## config.mk

```make
export PLATFORM = asap7
export DESIGN_NAME = slow_clk_monitor
export DESIGN_NICKNAME = d
export VERILOG_FILES = /design/src/rtl/slow_clk_monitor.sv
export SDC_FILE = /design/constraint.sdc
export NUM_CORES = 1
export LEC_CHECK = 0
export ABC_AREA = 1
export BUFFER_PORTS_ARGS = -buffer_cell BUFx2_ASAP7_75t_R
export CAP_MARGIN = 30
export CORE_MARGIN = 1
export CORE_UTILIZATION = 60
export CORNER = BC
export DETAILED_ROUTE_END_ITERATION = 7
export GPL_TIMING_DRIVEN = 0
export PLACE_DENSITY = 0.82
export RECOVER_POWER = 25
export SYNTH_ARGS = -nofsm -noshare
export SYNTH_HDL_FRONTEND = slang
export SYNTH_SLANG_ARGS = --single-unit
```

## constraint.sdc

```tcl
# times in ps, capacitances in fF
create_clock -name clk_in -period 381 [get_ports clk_in]
set_input_delay 19.05 -clock clk_in [delete_from_list [all_inputs] [get_ports clk_in]]
set_output_delay 19.05 -clock clk_in [all_outputs]
set_load 3 [all_outputs]
```

## src/rtl/slow_clk_monitor.sv

```systemverilog
// rtl/slow_clk_monitor.sv - slow clock receiver: synchronizer, edge pulses, half-period meter, loss detect
module slow_clk_monitor #(
  parameter int SYNC_STAGES = 2,
  parameter int CNT_W       = 16,
  parameter int TIMEOUT     = 16384
) (
  input  logic             clk_in,
  input  logic             rst_n,
  input  logic             slow_clk,
  output logic             rise_pulse,
  output logic             fall_pulse,
  output logic [CNT_W-1:0] half_period,
  output logic             period_valid,
  output logic             clk_lost
);

  typedef enum logic [1:0] {IDLE, ARMED, LOCKED} state_t;

  localparam logic [CNT_W-1:0] CNT_LAST = CNT_W'(TIMEOUT - 1);
  localparam logic [CNT_W-1:0] CNT_MAX  = {CNT_W{1'b1}};

  logic [SYNC_STAGES-1:0] sync_q, sync_d;
  logic                   prev_q, prev_d;
  logic [CNT_W-1:0]       cnt_q, cnt_d;
  logic [CNT_W-1:0]       half_q, half_d;
  logic                   rise_q, rise_d;
  logic                   fall_q, fall_d;
  logic                   valid_q, valid_d;
  logic                   lost_q, lost_d;
  state_t                 state_q, state_d;

  logic s, rise, fall, edge_seen;

  always_comb begin
    sync_d    = {sync_q[SYNC_STAGES-2:0], slow_clk};
    s         = sync_q[SYNC_STAGES-1];
    prev_d    = s;
    rise      = s & ~prev_q;
    fall      = ~s & prev_q;
    edge_seen = rise | fall;
    rise_d    = rise;
    fall_d    = fall;

    if (edge_seen)             cnt_d = '0;
    else if (cnt_q == CNT_MAX) cnt_d = cnt_q;
    else                       cnt_d = cnt_q + 1'b1;

    state_d = state_q;
    half_d  = half_q;
    valid_d = valid_q;
    lost_d  = lost_q;
    case (state_q)
      IDLE: begin
        if (edge_seen) begin
          state_d = ARMED;
          lost_d  = 1'b0;
        end
      end
      ARMED, LOCKED: begin
        // An edge landing on the timeout cycle is still a valid measurement.
        if (edge_seen) begin
          state_d = LOCKED;
          half_d  = cnt_q + 1'b1;
          valid_d = 1'b1;
        end else if (cnt_q == CNT_LAST) begin
          state_d = IDLE;
          valid_d = 1'b0;
          lost_d  = 1'b1;
        end
      end
      default: state_d = IDLE;
    endcase
  end

  always_ff @(posedge clk_in or negedge rst_n) begin
    if (!rst_n) begin
      sync_q  <= '0;
      prev_q  <= 1'b0;
      cnt_q   <= '0;
      half_q  <= '0;
      rise_q  <= 1'b0;
      fall_q  <= 1'b0;
      valid_q <= 1'b0;
      lost_q  <= 1'b0;
      state_q <= IDLE;
    end else begin
      sync_q  <= sync_d;
      prev_q  <= prev_d;
      cnt_q   <= cnt_d;
      half_q  <= half_d;
      rise_q  <= rise_d;
      fall_q  <= fall_d;
      valid_q <= valid_d;
      lost_q  <= lost_d;
      state_q <= state_d;
    end
  end

  assign rise_pulse   = rise_q;
  assign fall_pulse   = fall_q;
  assign half_period  = half_q;
  assign period_valid = valid_q;
  assign clk_lost     = lost_q;

endmodule
```

# ---- After elaboration in Yosys (flattened, before gate mapping)
# Index checks and enable logic that the tools add are counted.
dict set report op_classes {
  bitwise_logic 5
  eq_ne 9
  n_mux 12
  reduce_logical 8
  addsub 1
}
# cell n
set op_table {}
lappend op_table {{16-bit 2-to-1 mux} 2}
lappend op_table {{16-bit by 1-bit adder with 16-bit output, second input constant} 1}
lappend op_table {{16-bit by 14-bit equality test with 1-bit output, second input constant} 1}
lappend op_table {{16-bit equality test, second input constant} 1}
lappend op_table {{2-bit != test, second input constant} 4}
lappend op_table {{2-bit 2-to-1 mux} 3}
lappend op_table {{2-bit AND reduction} 3}
lappend op_table {{1-bit 2-to-1 mux} 5}
lappend op_table {{2-bit one-hot mux with 2 select lines} 1}
lappend op_table {{4-bit AND reduction} 1}
lappend op_table {{2-bit nonzero test} 2}
lappend op_table {{3-bit != test, second input constant} 1}
lappend op_table {{1-bit bitwise AND} 2}
lappend op_table {{2-bit by 1-bit equality test with 1-bit output, second input constant} 1}
lappend op_table {{2-bit equality test, second input constant} 1}
lappend op_table {{2-bit logical NOT} 1}
lappend op_table {{1-bit NOT} 2}
lappend op_table {{1-bit one-hot mux with 2 select lines} 1}
lappend op_table {{2-bit OR reduction} 1}
lappend op_table {{1-bit bitwise OR} 1}
dict set report totals {
  in_bits 3
  ff_bits 41
}

# ---- Longest topological paths before layout
# Gate-level depths: netlist (run 1).
dict set report logic_depth {
  ltp_word 5
  mapped_depth 9
}

# ---- Least setup slack after synthesis (run 1)
# Ideal clock, no wire load.
dict set report synth_timing {
  kind {reg-to-reg}
  startpoint {register cnt_q[0]}
  endpoint {register cnt_q[0]}
  synth_period_minus_slack_ps 191.9
  path_buffers 1
  stages_incl_launch_ff 9
  required_ps 374.4
  t_arrival_ps 185.2
  path_slack_ps 189.1
  path_cell_list {DFFASRHQNx1 -> NOR2x2 -> NAND2x2 -> NOR2x2 -> NAND2x2 -> INVx4 -> NAND2x2 -> BUFx12f -> OAI21x1}
}
dict set report synth_between {
  elab_chain_cells 3
  word_cells_on_any_way 5
  cone_classes {add/sub: 1; eq/ne: 2; mux: 2}
}
# item line
set synth_rtl {}
lappend synth_rtl {{start, declared} 24} ;# logic [CNT_W-1:0] cnt_q, cnt_d;
lappend synth_rtl {{start signal, assigned} 89} ;# cnt_q <= cnt_d;
lappend synth_rtl {{16-bit by 1-bit adder with 16-bit output} 46} ;# else cnt_d = cnt_q + 1'b1;
lappend synth_rtl {{16-bit 2-to-1 mux} 45} ;# else if (cnt_q == CNT_MAX) cnt_d = cnt_q;
lappend synth_rtl {{16-bit 2-to-1 mux} 44} ;# if (edge_seen) cnt_d = '0;
# Several ways; a longest one is shown, not always the timed one. The select of a mux whose other input is x is not followed.
# A chain may end at the register's enable or synchronous reset.

# ---- Worst setup path after layout (run 1)
dict set report layout_timing {
  startpoint {register cnt_q[0]}
  endpoint {register cnt_q[14]}
}
# The elaborated chain is that of the path after synthesis.

==> run_results.csv, run 1 <==
group,metric,value,unit
status,status,"finished, final reports clean",
route,vias,1742,
pwr,worst_ir_drop_vdd,2.49,mV
grt,track_usage,6.66,%
synth,yosysUniqueCellTypes,27,
grt,grt-ovfl-total,0,
timing,rsz0062_at_grt,"false",
grt,grt_max_degree,42,
worst_setup_path,crit_type,"reg2reg",
floorplanning,dieArea,83.9,sq um
grt,grt_util_m2,14.4,%
timing,fin_tns_setup,0,ps
timing,fin_crit,218,ps
worst_setup_path,cp_data_required_time,417,ps
floorplanning,initial_core_util,61.5,%
worst_setup_path,start_kind,"register",
route,wl_m3,218,microns
finish,most-common-layout-cells,"DFFASRHQNx1 (41), TIEHIx1 (41), INVx1 (34)",
clock_tree,clk_path_buf_depth,2,
route,drt_iter0_markers,11,
pwr,clock_power_share,18.0,%
worst_setup_path,path_max_fanout,10,
worst_setup_path,critPathCaptureType,"register",
floorplanning,row_count,26,
route,drt-total-wl,423,microns
route,drt-m2-wl,167,microns
pwr,p_leak,16.8,nW
floorplanning,die_w,9.16,microns
route,drt-pass1-iter-count,3,
clock_tree,cts_tree,"done",
clock_tree,clockRootBuffer,"BUFx2",
clock_tree,clkSinkCount,41,
route,vias_per_cell,5.34,
floorplanning,core,50.0,sq um
timing,worst_slack,163,ps
synth,ys_ff_latch,41,
grt,globalRoute.busiestLayer,"M2",
synth,synth-main-ff-cell,"DFFASRHQNx1",
worst_setup_path,crit_arrival,253,ps
finish,diodes,0,
placement,globalplace.congestion,0.496,
pwr,pwr-share-comb,43.1,%
placement,dp_hpwl,330,microns
clock_tree,clkTransAtPathRegs,30,ps
synth,synth_area,30.7,sq um
synth,seq_area_frac_synth,50.5,%
pwr,powerDensity,12300,mW/mm^2
floorplanning,die_height,9.16,microns
pwr,power.internal,262,uW
route,route.detailed.drc,0,
timing,clock_skew,4.21,ps
route,routedWlPerCell,1.30,microns
placement,io_buffer_count,22,
route,ant_nets,0,
synth,avgSynthCellArea,0.154,sq um
clock_tree,cts_buffers,5,
clock_tree,htreeDepth,2,
floorplanning,io_pins,23,
timing,setup_violations,0,
route,wl_m4,26,microns
pwr,swShare,41.8,%
finish,fill_cells,265,
synth,async_reset_ff_share,100,%
grt,grt_pass1_wl,734,microns
hold_path,hold_class,"in2async",
clock_tree,clock_latency,41,ps
grt,use_m4,2.20,%
pwr,p_sw,188,uW
placement,place_inst,314,
timing,worst_pin_slew,150,ps
placement,place_ws,172,ps
pwr,seqPwrFrac,38.9,%
finish,drive_above_1_share,25.2,%
synth,synthCells,200,
timing,final_hold_viol_count,0,
timing,fmax,4600,MHz
grt,grtUsagem3,13.8,%
timing,relSlewSlack,53.0,%
clock_tree,cts-resized-gates,0,
finish,synthToLayoutAreaGrowth,18.8,%
finish,nNetsFinal,276,
flow_run,maxCapViolCount,0,
timing,min_period_over_period,57.1,%
finish,fin_cells,326,
grt,grt_pass1_vias,1686,
timing,finalMaxSlewViolations,0,
synth,ys_warn_count,1,
state kept, by name, indices dropped and copies added (netlist names), 2 cells and up:
signal / flops
sync_q: 2
state_q: 2
cnt_q: 16
half_period: 16
power groups by stage:
stage                     Combinational [mW]  Sequential [mW]  Clock (mW)
final                                  0.194            0.175      0.0812
after global routing                   0.203            0.177      0.0866
after CTS                              0.196            0.176      0.0826
after detailed placement               0.194            0.180           0
after global placement                 0.193            0.179           0
after floorplan                        0.155            0.178           0
path summary, 6_finish.rpt:
check | slack [ps] | start | cells past startpoint | endpoint
max in group asynchronous | 337 | rst_n | 2 | half_period[13]
setup reg to reg | 163 | cnt_q[0] | 8 | cnt_q[14]
hold / removal | 1 | rst_n | 2 | half_period[4]
setup / recovery | 163 | cnt_q[0] | 8 | cnt_q[14]
hold reg to reg | 32 | sync_q[0] | 1 | sync_q[1]
min in group clk_in | 9 | slow_clk | 4 | sync_q[0]
through the flow:
| step | power [mW] | hold WS (ps) | utilization (%) | area [sq um] |
|---|---|---|---|---|
| after floorplan | 0.333 | 2.15 | - | 32.5 |
| after global placement | 0.372 | 20.1 | 71.2 | 35.6 |
| after detailed placement | 0.374 | 20.2 | 71.2 | 35.6 |
| after CTS | 0.454 | 0.331 | 72.9 | 36.5 |
| after global routing | 0.467 | 6.79 | 73.0 | 36.5 |
| final | 0.451 | 1.41 | 73.0 | 36.5 |
routing by layer:
layer,share of wire (%),up-vias
M7,0,-
M4,6.1,18
M1,-,713
M5,2.4,0
M2,39,946
M6,0,0
M3,52,65
cell type report:
cell class | instances | area [sq um] | share of cell area (%)
buffer | 5 | 0.773 | 2.11
clock buffer | 5 | 0.365 | 0.998
clock inverter | 3 | 0.262 | 0.718
inverter | 38 | 1.82 | 4.99
multi-input combinational | 115 | 12.6 | 34.4
sequential | 41 | 15.5 | 42.5
tap | 52 | 1.52 | 4.15
tie | 41 | 1.79 | 4.91
timing repair buffer | 26 | 1.90 | 5.19
critical path: stages, from the launching register on:
cell and delay [ps]:
DFFASRHQNx1 61, NOR2x2 17, NAND2x2 22, NOR2x2 21, NAND2x2 23, INVx4 8, NAND2x2 21, BUFx12f 20
OAI21x1 10
cell families (layout without fill, tap and decap cells):
family / after synthesis / after routing / synth area share [%]
AOI/OAI and AO/OA: 44 / 44 / 15.8
xor gates and xnor gates: 11 / 11 / 5.74
buffers and inverters: 43 / 77 / 8.44
DFF: 41 / 41 / 50.5
other: 1 / 41 / 0.142
and+or+nand+nor: 60 / 60 / 19.3
Yosys cell counts, types with 2 or more instances:
cell type / n / area [sq um]
NAND2x2: 3 / 0.437
XNOR2x2: 3 / 0.481
OAI21x1: 23 / 2.68
AND3x1: 3 / 0.262
NAND2x1: 14 / 1.22
DFFASRHQNx1: 41 / 15.5
INVx4: 2 / 0.175
AOI21x1: 8 / 0.933
NOR2x1: 26 / 2.27
NOR2x2: 4 / 0.583
AND2x4: 2 / 0.292
AO21x1: 10 / 0.875
BUFx6f: 3 / 0.437
XOR2x2: 8 / 1.28
AND2x2: 5 / 0.437
INVx1: 34 / 1.49
what timing repair did:
action / CTS / global route
setup buffers: 0 / 0
hold endpoints to repair: 1 / 1
hold buffers: 3 / 1
(Power assumes the default switching activity.)
==> run 2, diff against run 1 <==
Settings changed: CORE_UTILIZATION 60 to 53, PLACE_DENSITY 0.82 to 0.77.
Clock period 381 ps to 190 ps, I/O delays scaled along.
==> run 2 against run 1 <==
Net effect:
- the run now ends with negative hold slack unresolved
- final cell count increased by 3.4%
- maximum frequency grew 19%
- sequential power increased by 100%
- critical path type unchanged
- largest power group unchanged
- highest routed layer unchanged
==> run_results.csv, run 2 (same netlist as run 1, synthesis figures left out) <==
group,metric,value,unit
worst_setup_path,worstRegToRegCells,9,
grt,grt-ovfl-total,0,
worst_setup_path,r2r-start,"sync_q[1]",
placement,dp_hpwl,325,microns
timing,final_hold_viol_count,7,
worst_setup_path,slowest_delay,46,ps
clock_tree,clockRootBuffer,"BUFx2",
grt,use_m4,2.51,%
pwr,finalPower,908,uW
timing,setup_violations,0,
worst_setup_path,crit_type,"reg2reg",
worst_setup_path,startpoint,"sync_q[1]",
clock_tree,cts-resized-gates,0,
grt,globalRoute.busiestLayer,"M2",
grt,grt_max_degree,42,
finish,drive_above_1_share,27.6,%
hold_path,hold_class,"in2async",
floorplanning,die_height,9.62,microns
route,vias,1859,
finish,nNetsFinal,286,
worst_setup_path,reg2reg_slack,6,ps
floorplanning,core,55.1,sq um
pwr,worst_ir_drop_vdd,4.22,mV
grt,grtUsagem3,14.0,%
worst_setup_path,crit_arrival,209,ps
floorplanning,initial_core_util,55.8,%
finish,synthToLayoutAreaGrowth,21.8,%
route,drt_iter0_markers,26,
floorplanning,row_count,27,
worst_setup_path,critPathCaptureType,"register",
route,drt-pass1-iter-count,3,
timing,fin_tns_setup,0,ps
pwr,powerDensity,24200,mW/mm^2
worst_setup_path,crit_slowest_cell,"DFFASRHQNx1",
finish,seqCellArea,15.5,sq um
worst_setup_path,critical_path.cell_chain,"INVx2 > AND2x4 > NOR2x2 > INVx4 > AND2x4 > BUFx6f > INVx5 > BUFx6f > AO21x1",
floorplanning,dieArea,92.5,sq um
worst_setup_path,cp_data_required_time,215,ps
placement,dpl_cell_area,35.7,sq um
grt,grt_pass1_wl,782,microns
status,status,"finished, violations left",
route,ant_nets,0,
finish,multiInputGateArea,12.6,sq um
timing,relSlewSlack,54.3,%
clock_tree,cts_buffers,5,
timing,holdWs,-2.07,ps
clock_tree,clkTransAtPathRegs,26,ps
grt,grt_util_m2,14.8,%
timing,finalMaxSlewViolations,0,
clock_tree,clkSinkCount,41,
finish,diodes,0,
floorplanning,die_w,9.62,microns
route,route.detailed.drc,0,
placement,globalplace.congestion,0.525,
finish,fill_cells,323,
timing,min_period_over_period,96.6,%
status,failed_checks,"negative hold slack",
clock_tree,clk_path_buf_depth,2,
timing,clock_skew,3.79,ps
route,routedWlPerCell,1.36,microns
grt,track_usage,6.86,%
route,vias_per_cell,5.52,
flow_run,maxCapViolCount,0,
floorplanning,io_pins,23,
worst_setup_path,r2r_end,"half_period[4]",
placement,io_buffer_count,22,
timing,worst_pin_slew,146,ps
finish,most-common-layout-cells,"DFFASRHQNx1 (41), TIEHIx1 (41), INVx1 (34)",
clock_tree,htreeDepth,2,
timing,rsz0062_at_grt,"false",
clock_tree,cts_tree,"done",
timing,fin_crit,184,ps
clock_tree,clock_latency,38,ps
worst_setup_path,start_kind,"register",
worst_setup_path,path_max_fanout,10,
route,drt-total-wl,460,microns
pwr,p_leak,18.2,nW
finish,fin_area,37.5,sq um
timing,fmax,5450,MHz
grt,grt_pass1_vias,1798,
## run 2: what timing repair did
action,4_1_cts,5_1_grt
setup buffers,5,5
pin swaps,2,1
hold buffers,4,0
endpoints found under the hold margin,42,0
setup endpoints to repair,26,11
## run 2: layer usage
| layer | wire length [microns] | share of wire [%] | up-vias |
|---|---|---|---|
| M1 | - | - | 732 |
| M2 | 170 | 37 | 1032 |
| M3 | 239 | 52 | 76 |
| M4 | 35 | 7.6 | 19 |
| M5 | 15 | 3.3 | 0 |
| M6 | 0 | 0 | 0 |
| M7 | 0 | 0 | - |
## run 2: worst max path at each step
stage,endpoint,slack [ps],cells after the start
floorplan,cnt_q[0],0.1,8
global placement,cnt_q[7],-16,8
detailed placement,cnt_q[9],-18,8
CTS,cnt_q[8],0.5,8
global route,half_period[3],3,9
finish,half_period[4],6,9
## run 2: through the flow
step / setup slack [ps] / utilization (%) / hold WS (ps) / std cells
2_1_floorplan: 0.104 / - / -7.40 / 240
3_3_place_gp: -15.9 / 64.7 / 10.5 / 316
3_5_place_dp: -17.8 / 64.7 / 10.7 / 316
4_1_cts: 0.475 / 67.2 / 1.96 / 332
5_1_grt: 2.82 / 68.0 / 1.61 / 337
6_report: 6.37 / 68.0 / -2.07 / 337
## run 2: critical path: cells and delay by family (launching register included)
family | cells | cell delay [ps]
buf+inv | 5 | 62
flops | 1 | 46
simple gates | 3 | 44
compound gates | 1 | 15
## run 2: layout make-up
type | instances | share of cell area, %
clock buffer | 7 | 1.63
buffer | 5 | 2.06
timing repair buffer | 36 | 7.40
inverter | 38 | 4.87
multi-input combinational | 115 | 33.6
tie | 41 | 4.79
sequential | 41 | 41.5
tap | 54 | 4.20
## run 2: where the power goes
part	leakage (nW)	switching (mW)	internal, mW
Sequential	4.42	0.0296	0.321
Clock	0.413	0.0981	0.0660
Combinational	13.3	0.233	0.159
Total	18.2	0.361	0.547
==> run 3, diff against run 2 <==
Settings changed: MAX_ROUTING_LAYER from default to M5.
==> run 3 against run 2 <==
Net effect:
- global-route usage is 2.1 points higher
- clock power hardly changed
- critical endpoint is now cnt_q[9]
- non-clock buffer count is 1 higher
- maximum frequency hardly changed
- highest routed layer unchanged
- combinational power hardly changed
- flip-flop and latch count stayed put
- the run still ends with negative hold slack unresolved
- largest power group unchanged
- first-iteration DRC count stayed put
- via count stayed put
- count of clock-buffer cells in the layout stayed put
- power is 0.14% lower
- critical path depth is 2 lower
==> run_results.csv, run 3 (same netlist as run 1, synthesis figures left out) <==
group,metric,value,unit
worst_setup_path,crit_type,"reg2reg",
route,drt-m2-wl,171,microns
finish,drive_above_1_share,27.8,%
timing,holdWs,-1.83,ps
finish,diodes,0,
finish,most-common-layout-cells,"DFFASRHQNx1 (41), TIEHIx1 (41), INVx1 (34)",
grt,grt_pass1_vias,1801,
clock_tree,htreeDepth,2,
status,status,"finished, violations left",
timing,relSlewSlack,53.4,%
timing,setup_violations,0,
timing,worst_slack,6.30,ps
clock_tree,cts_buffers,5,
worst_setup_path,r2r_end,"cnt_q[9]",
timing,final_hold_viol_count,7,
clock_tree,clk_path_buf_depth,2,
placement,io_buffer_count,22,
floorplanning,die_height,9.62,microns
worst_setup_path,reg2reg_slack,6,ps
route,vias_per_cell,5.50,
floorplanning,io_pins,23,
floorplanning,initial_core_util,55.8,%
clock_tree,clock_latency,38,ps
finish,synthToLayoutAreaGrowth,22.1,%
finish,fin_area,37.5,sq um
route,drt-total-wl,462,microns
pwr,worst_ir_drop_vdd,4.22,mV
timing,finalMaxSlewViolations,0,
route,ant_nets,0,
placement,globalplace.congestion,0.554,
finish,fin_cells,338,
worst_setup_path,worstRegToRegCells,7,
worst_setup_path,start_kind,"register",
grt,grt_max_degree,42,
floorplanning,core,55.1,sq um
floorplanning,row_count,27,
timing,worst_pin_slew,149,ps
worst_setup_path,critPathCaptureType,"register",
finish,nNetsFinal,287,
route,drt-pass1-iter-count,3,
clock_tree,cts_tree,"done",
worst_setup_path,crit_arrival,209,ps
timing,fin_crit,184,ps
hold_path,hold_class,"in2async",
grt,track_usage,8.94,%
placement,place_inst,316,
route,route.detailed.drc,0,
route,routedWlPerCell,1.37,microns
route,wl_m3,238,microns
worst_setup_path,cp_data_required_time,215,ps
clock_tree,clkSinkCount,41,
route,drt_iter0_markers,26,
route,vias,1859,
pwr,p_leak,18.3,nW
timing,rsz0062_at_grt,"false",
floorplanning,die_w,9.62,microns
placement,place_ws,-17.9,ps
status,failed_checks,"negative hold slack",
placement,dpl_cell_area,35.7,sq um
finish,fill_cells,317,
grt,grt_pass1_wl,782,microns
route,wl_m4,35,microns
grt,grt-ovfl-total,0,
flow_run,maxCapViolCount,0,
floorplanning,dieArea,92.5,sq um
timing,clock_skew,3.53,ps
timing,min_period_over_period,96.7,%
worst_setup_path,r2r-start,"sync_q[1]",
timing,fmax,5440,MHz
placement,dp_hpwl,325,microns
pwr,powerDensity,24100,mW/mm^2
clock_tree,clkTransAtPathRegs,25,ps
clock_tree,clockRootBuffer,"BUFx2",
worst_setup_path,startpoint,"sync_q[1]",
worst_setup_path,path_max_fanout,10,
[run 3: cell types whose count changed in the layout (fill, tap and decap cells not counted), sizes merged]
cell and delta:
BUF +1
[run 3: final cells by class]
cell class                      count  area (sq um)  area share [%]
Buffer                              5         0.773            2.06
Clock buffer                        7         0.612            1.63
Inverter                           38          1.82            4.85
Multi-Input combinational cell    115          12.6            33.5
Sequential cell                    41          15.5            41.4
Tap cell                           54          1.57            4.19
Tie cell                           41          1.79            4.78
Timing Repair Buffer               37          2.86            7.61
[run 3: power by group]
group / switching [mW] / leakage [nW] / internal (mW)
combinational: 0.233 / 13.5 / 0.159
sequential: 0.0295 / 4.42 / 0.321
clock: 0.0973 / 0.413 / 0.0660
total: 0.360 / 18.3 / 0.547
[run 3: worst max path at each step]
stage	end	slack, ps	cells after the start
after floorplan	cnt_q[0]	0.1	8
after detailed placement	cnt_q[9]	-18	8
after global routing	cnt_q[9]	2	7
after CTS	cnt_q[8]	0.3	8
after global placement	cnt_q[7]	-16	8
final	cnt_q[9]	6	7
[run 3: critical path, stage by stage, from the launching register on]
cell and delay (ps):
DFFASRHQNx1 46, INVx2 11, AND2x4 18, NOR2x2 12
INVx4 6, BUFx3 21, BUFx2 33, OAI21x1 16
[run 3: layer usage]
layer,GRT usage (%),share of wire (%),up-vias
M1,-,-,734
M2,14.9,37,1027
M3,14.0,52,77
M4,2.33,7.6,21
M5,2.33,3.5,0
M6,-,0,0
M7,-,0,-
[run 3: stage by stage]
step                      power (mW)  utilization (%)  setup TNS [ps]  hold slack (ps)
after floorplan                0.668                -               0            -7.40
after global placement         0.746             64.7            -157             10.5
after global routing           0.940             68.1               0             1.66
after CTS                      0.913             67.2               0             1.95
final                          0.906             68.1               0            -1.83
after detailed placement       0.749             64.7            -171             10.7
[run 3: what timing repair did]
item                                    4_1_cts  5_1_grt
pin swaps                                     2        1
hold buffers                                  4        0
hold endpoints to repair                     42        0
resized for setup                             0        0
setup buffers                                 5        6
endpoints found under the setup margin       27       10
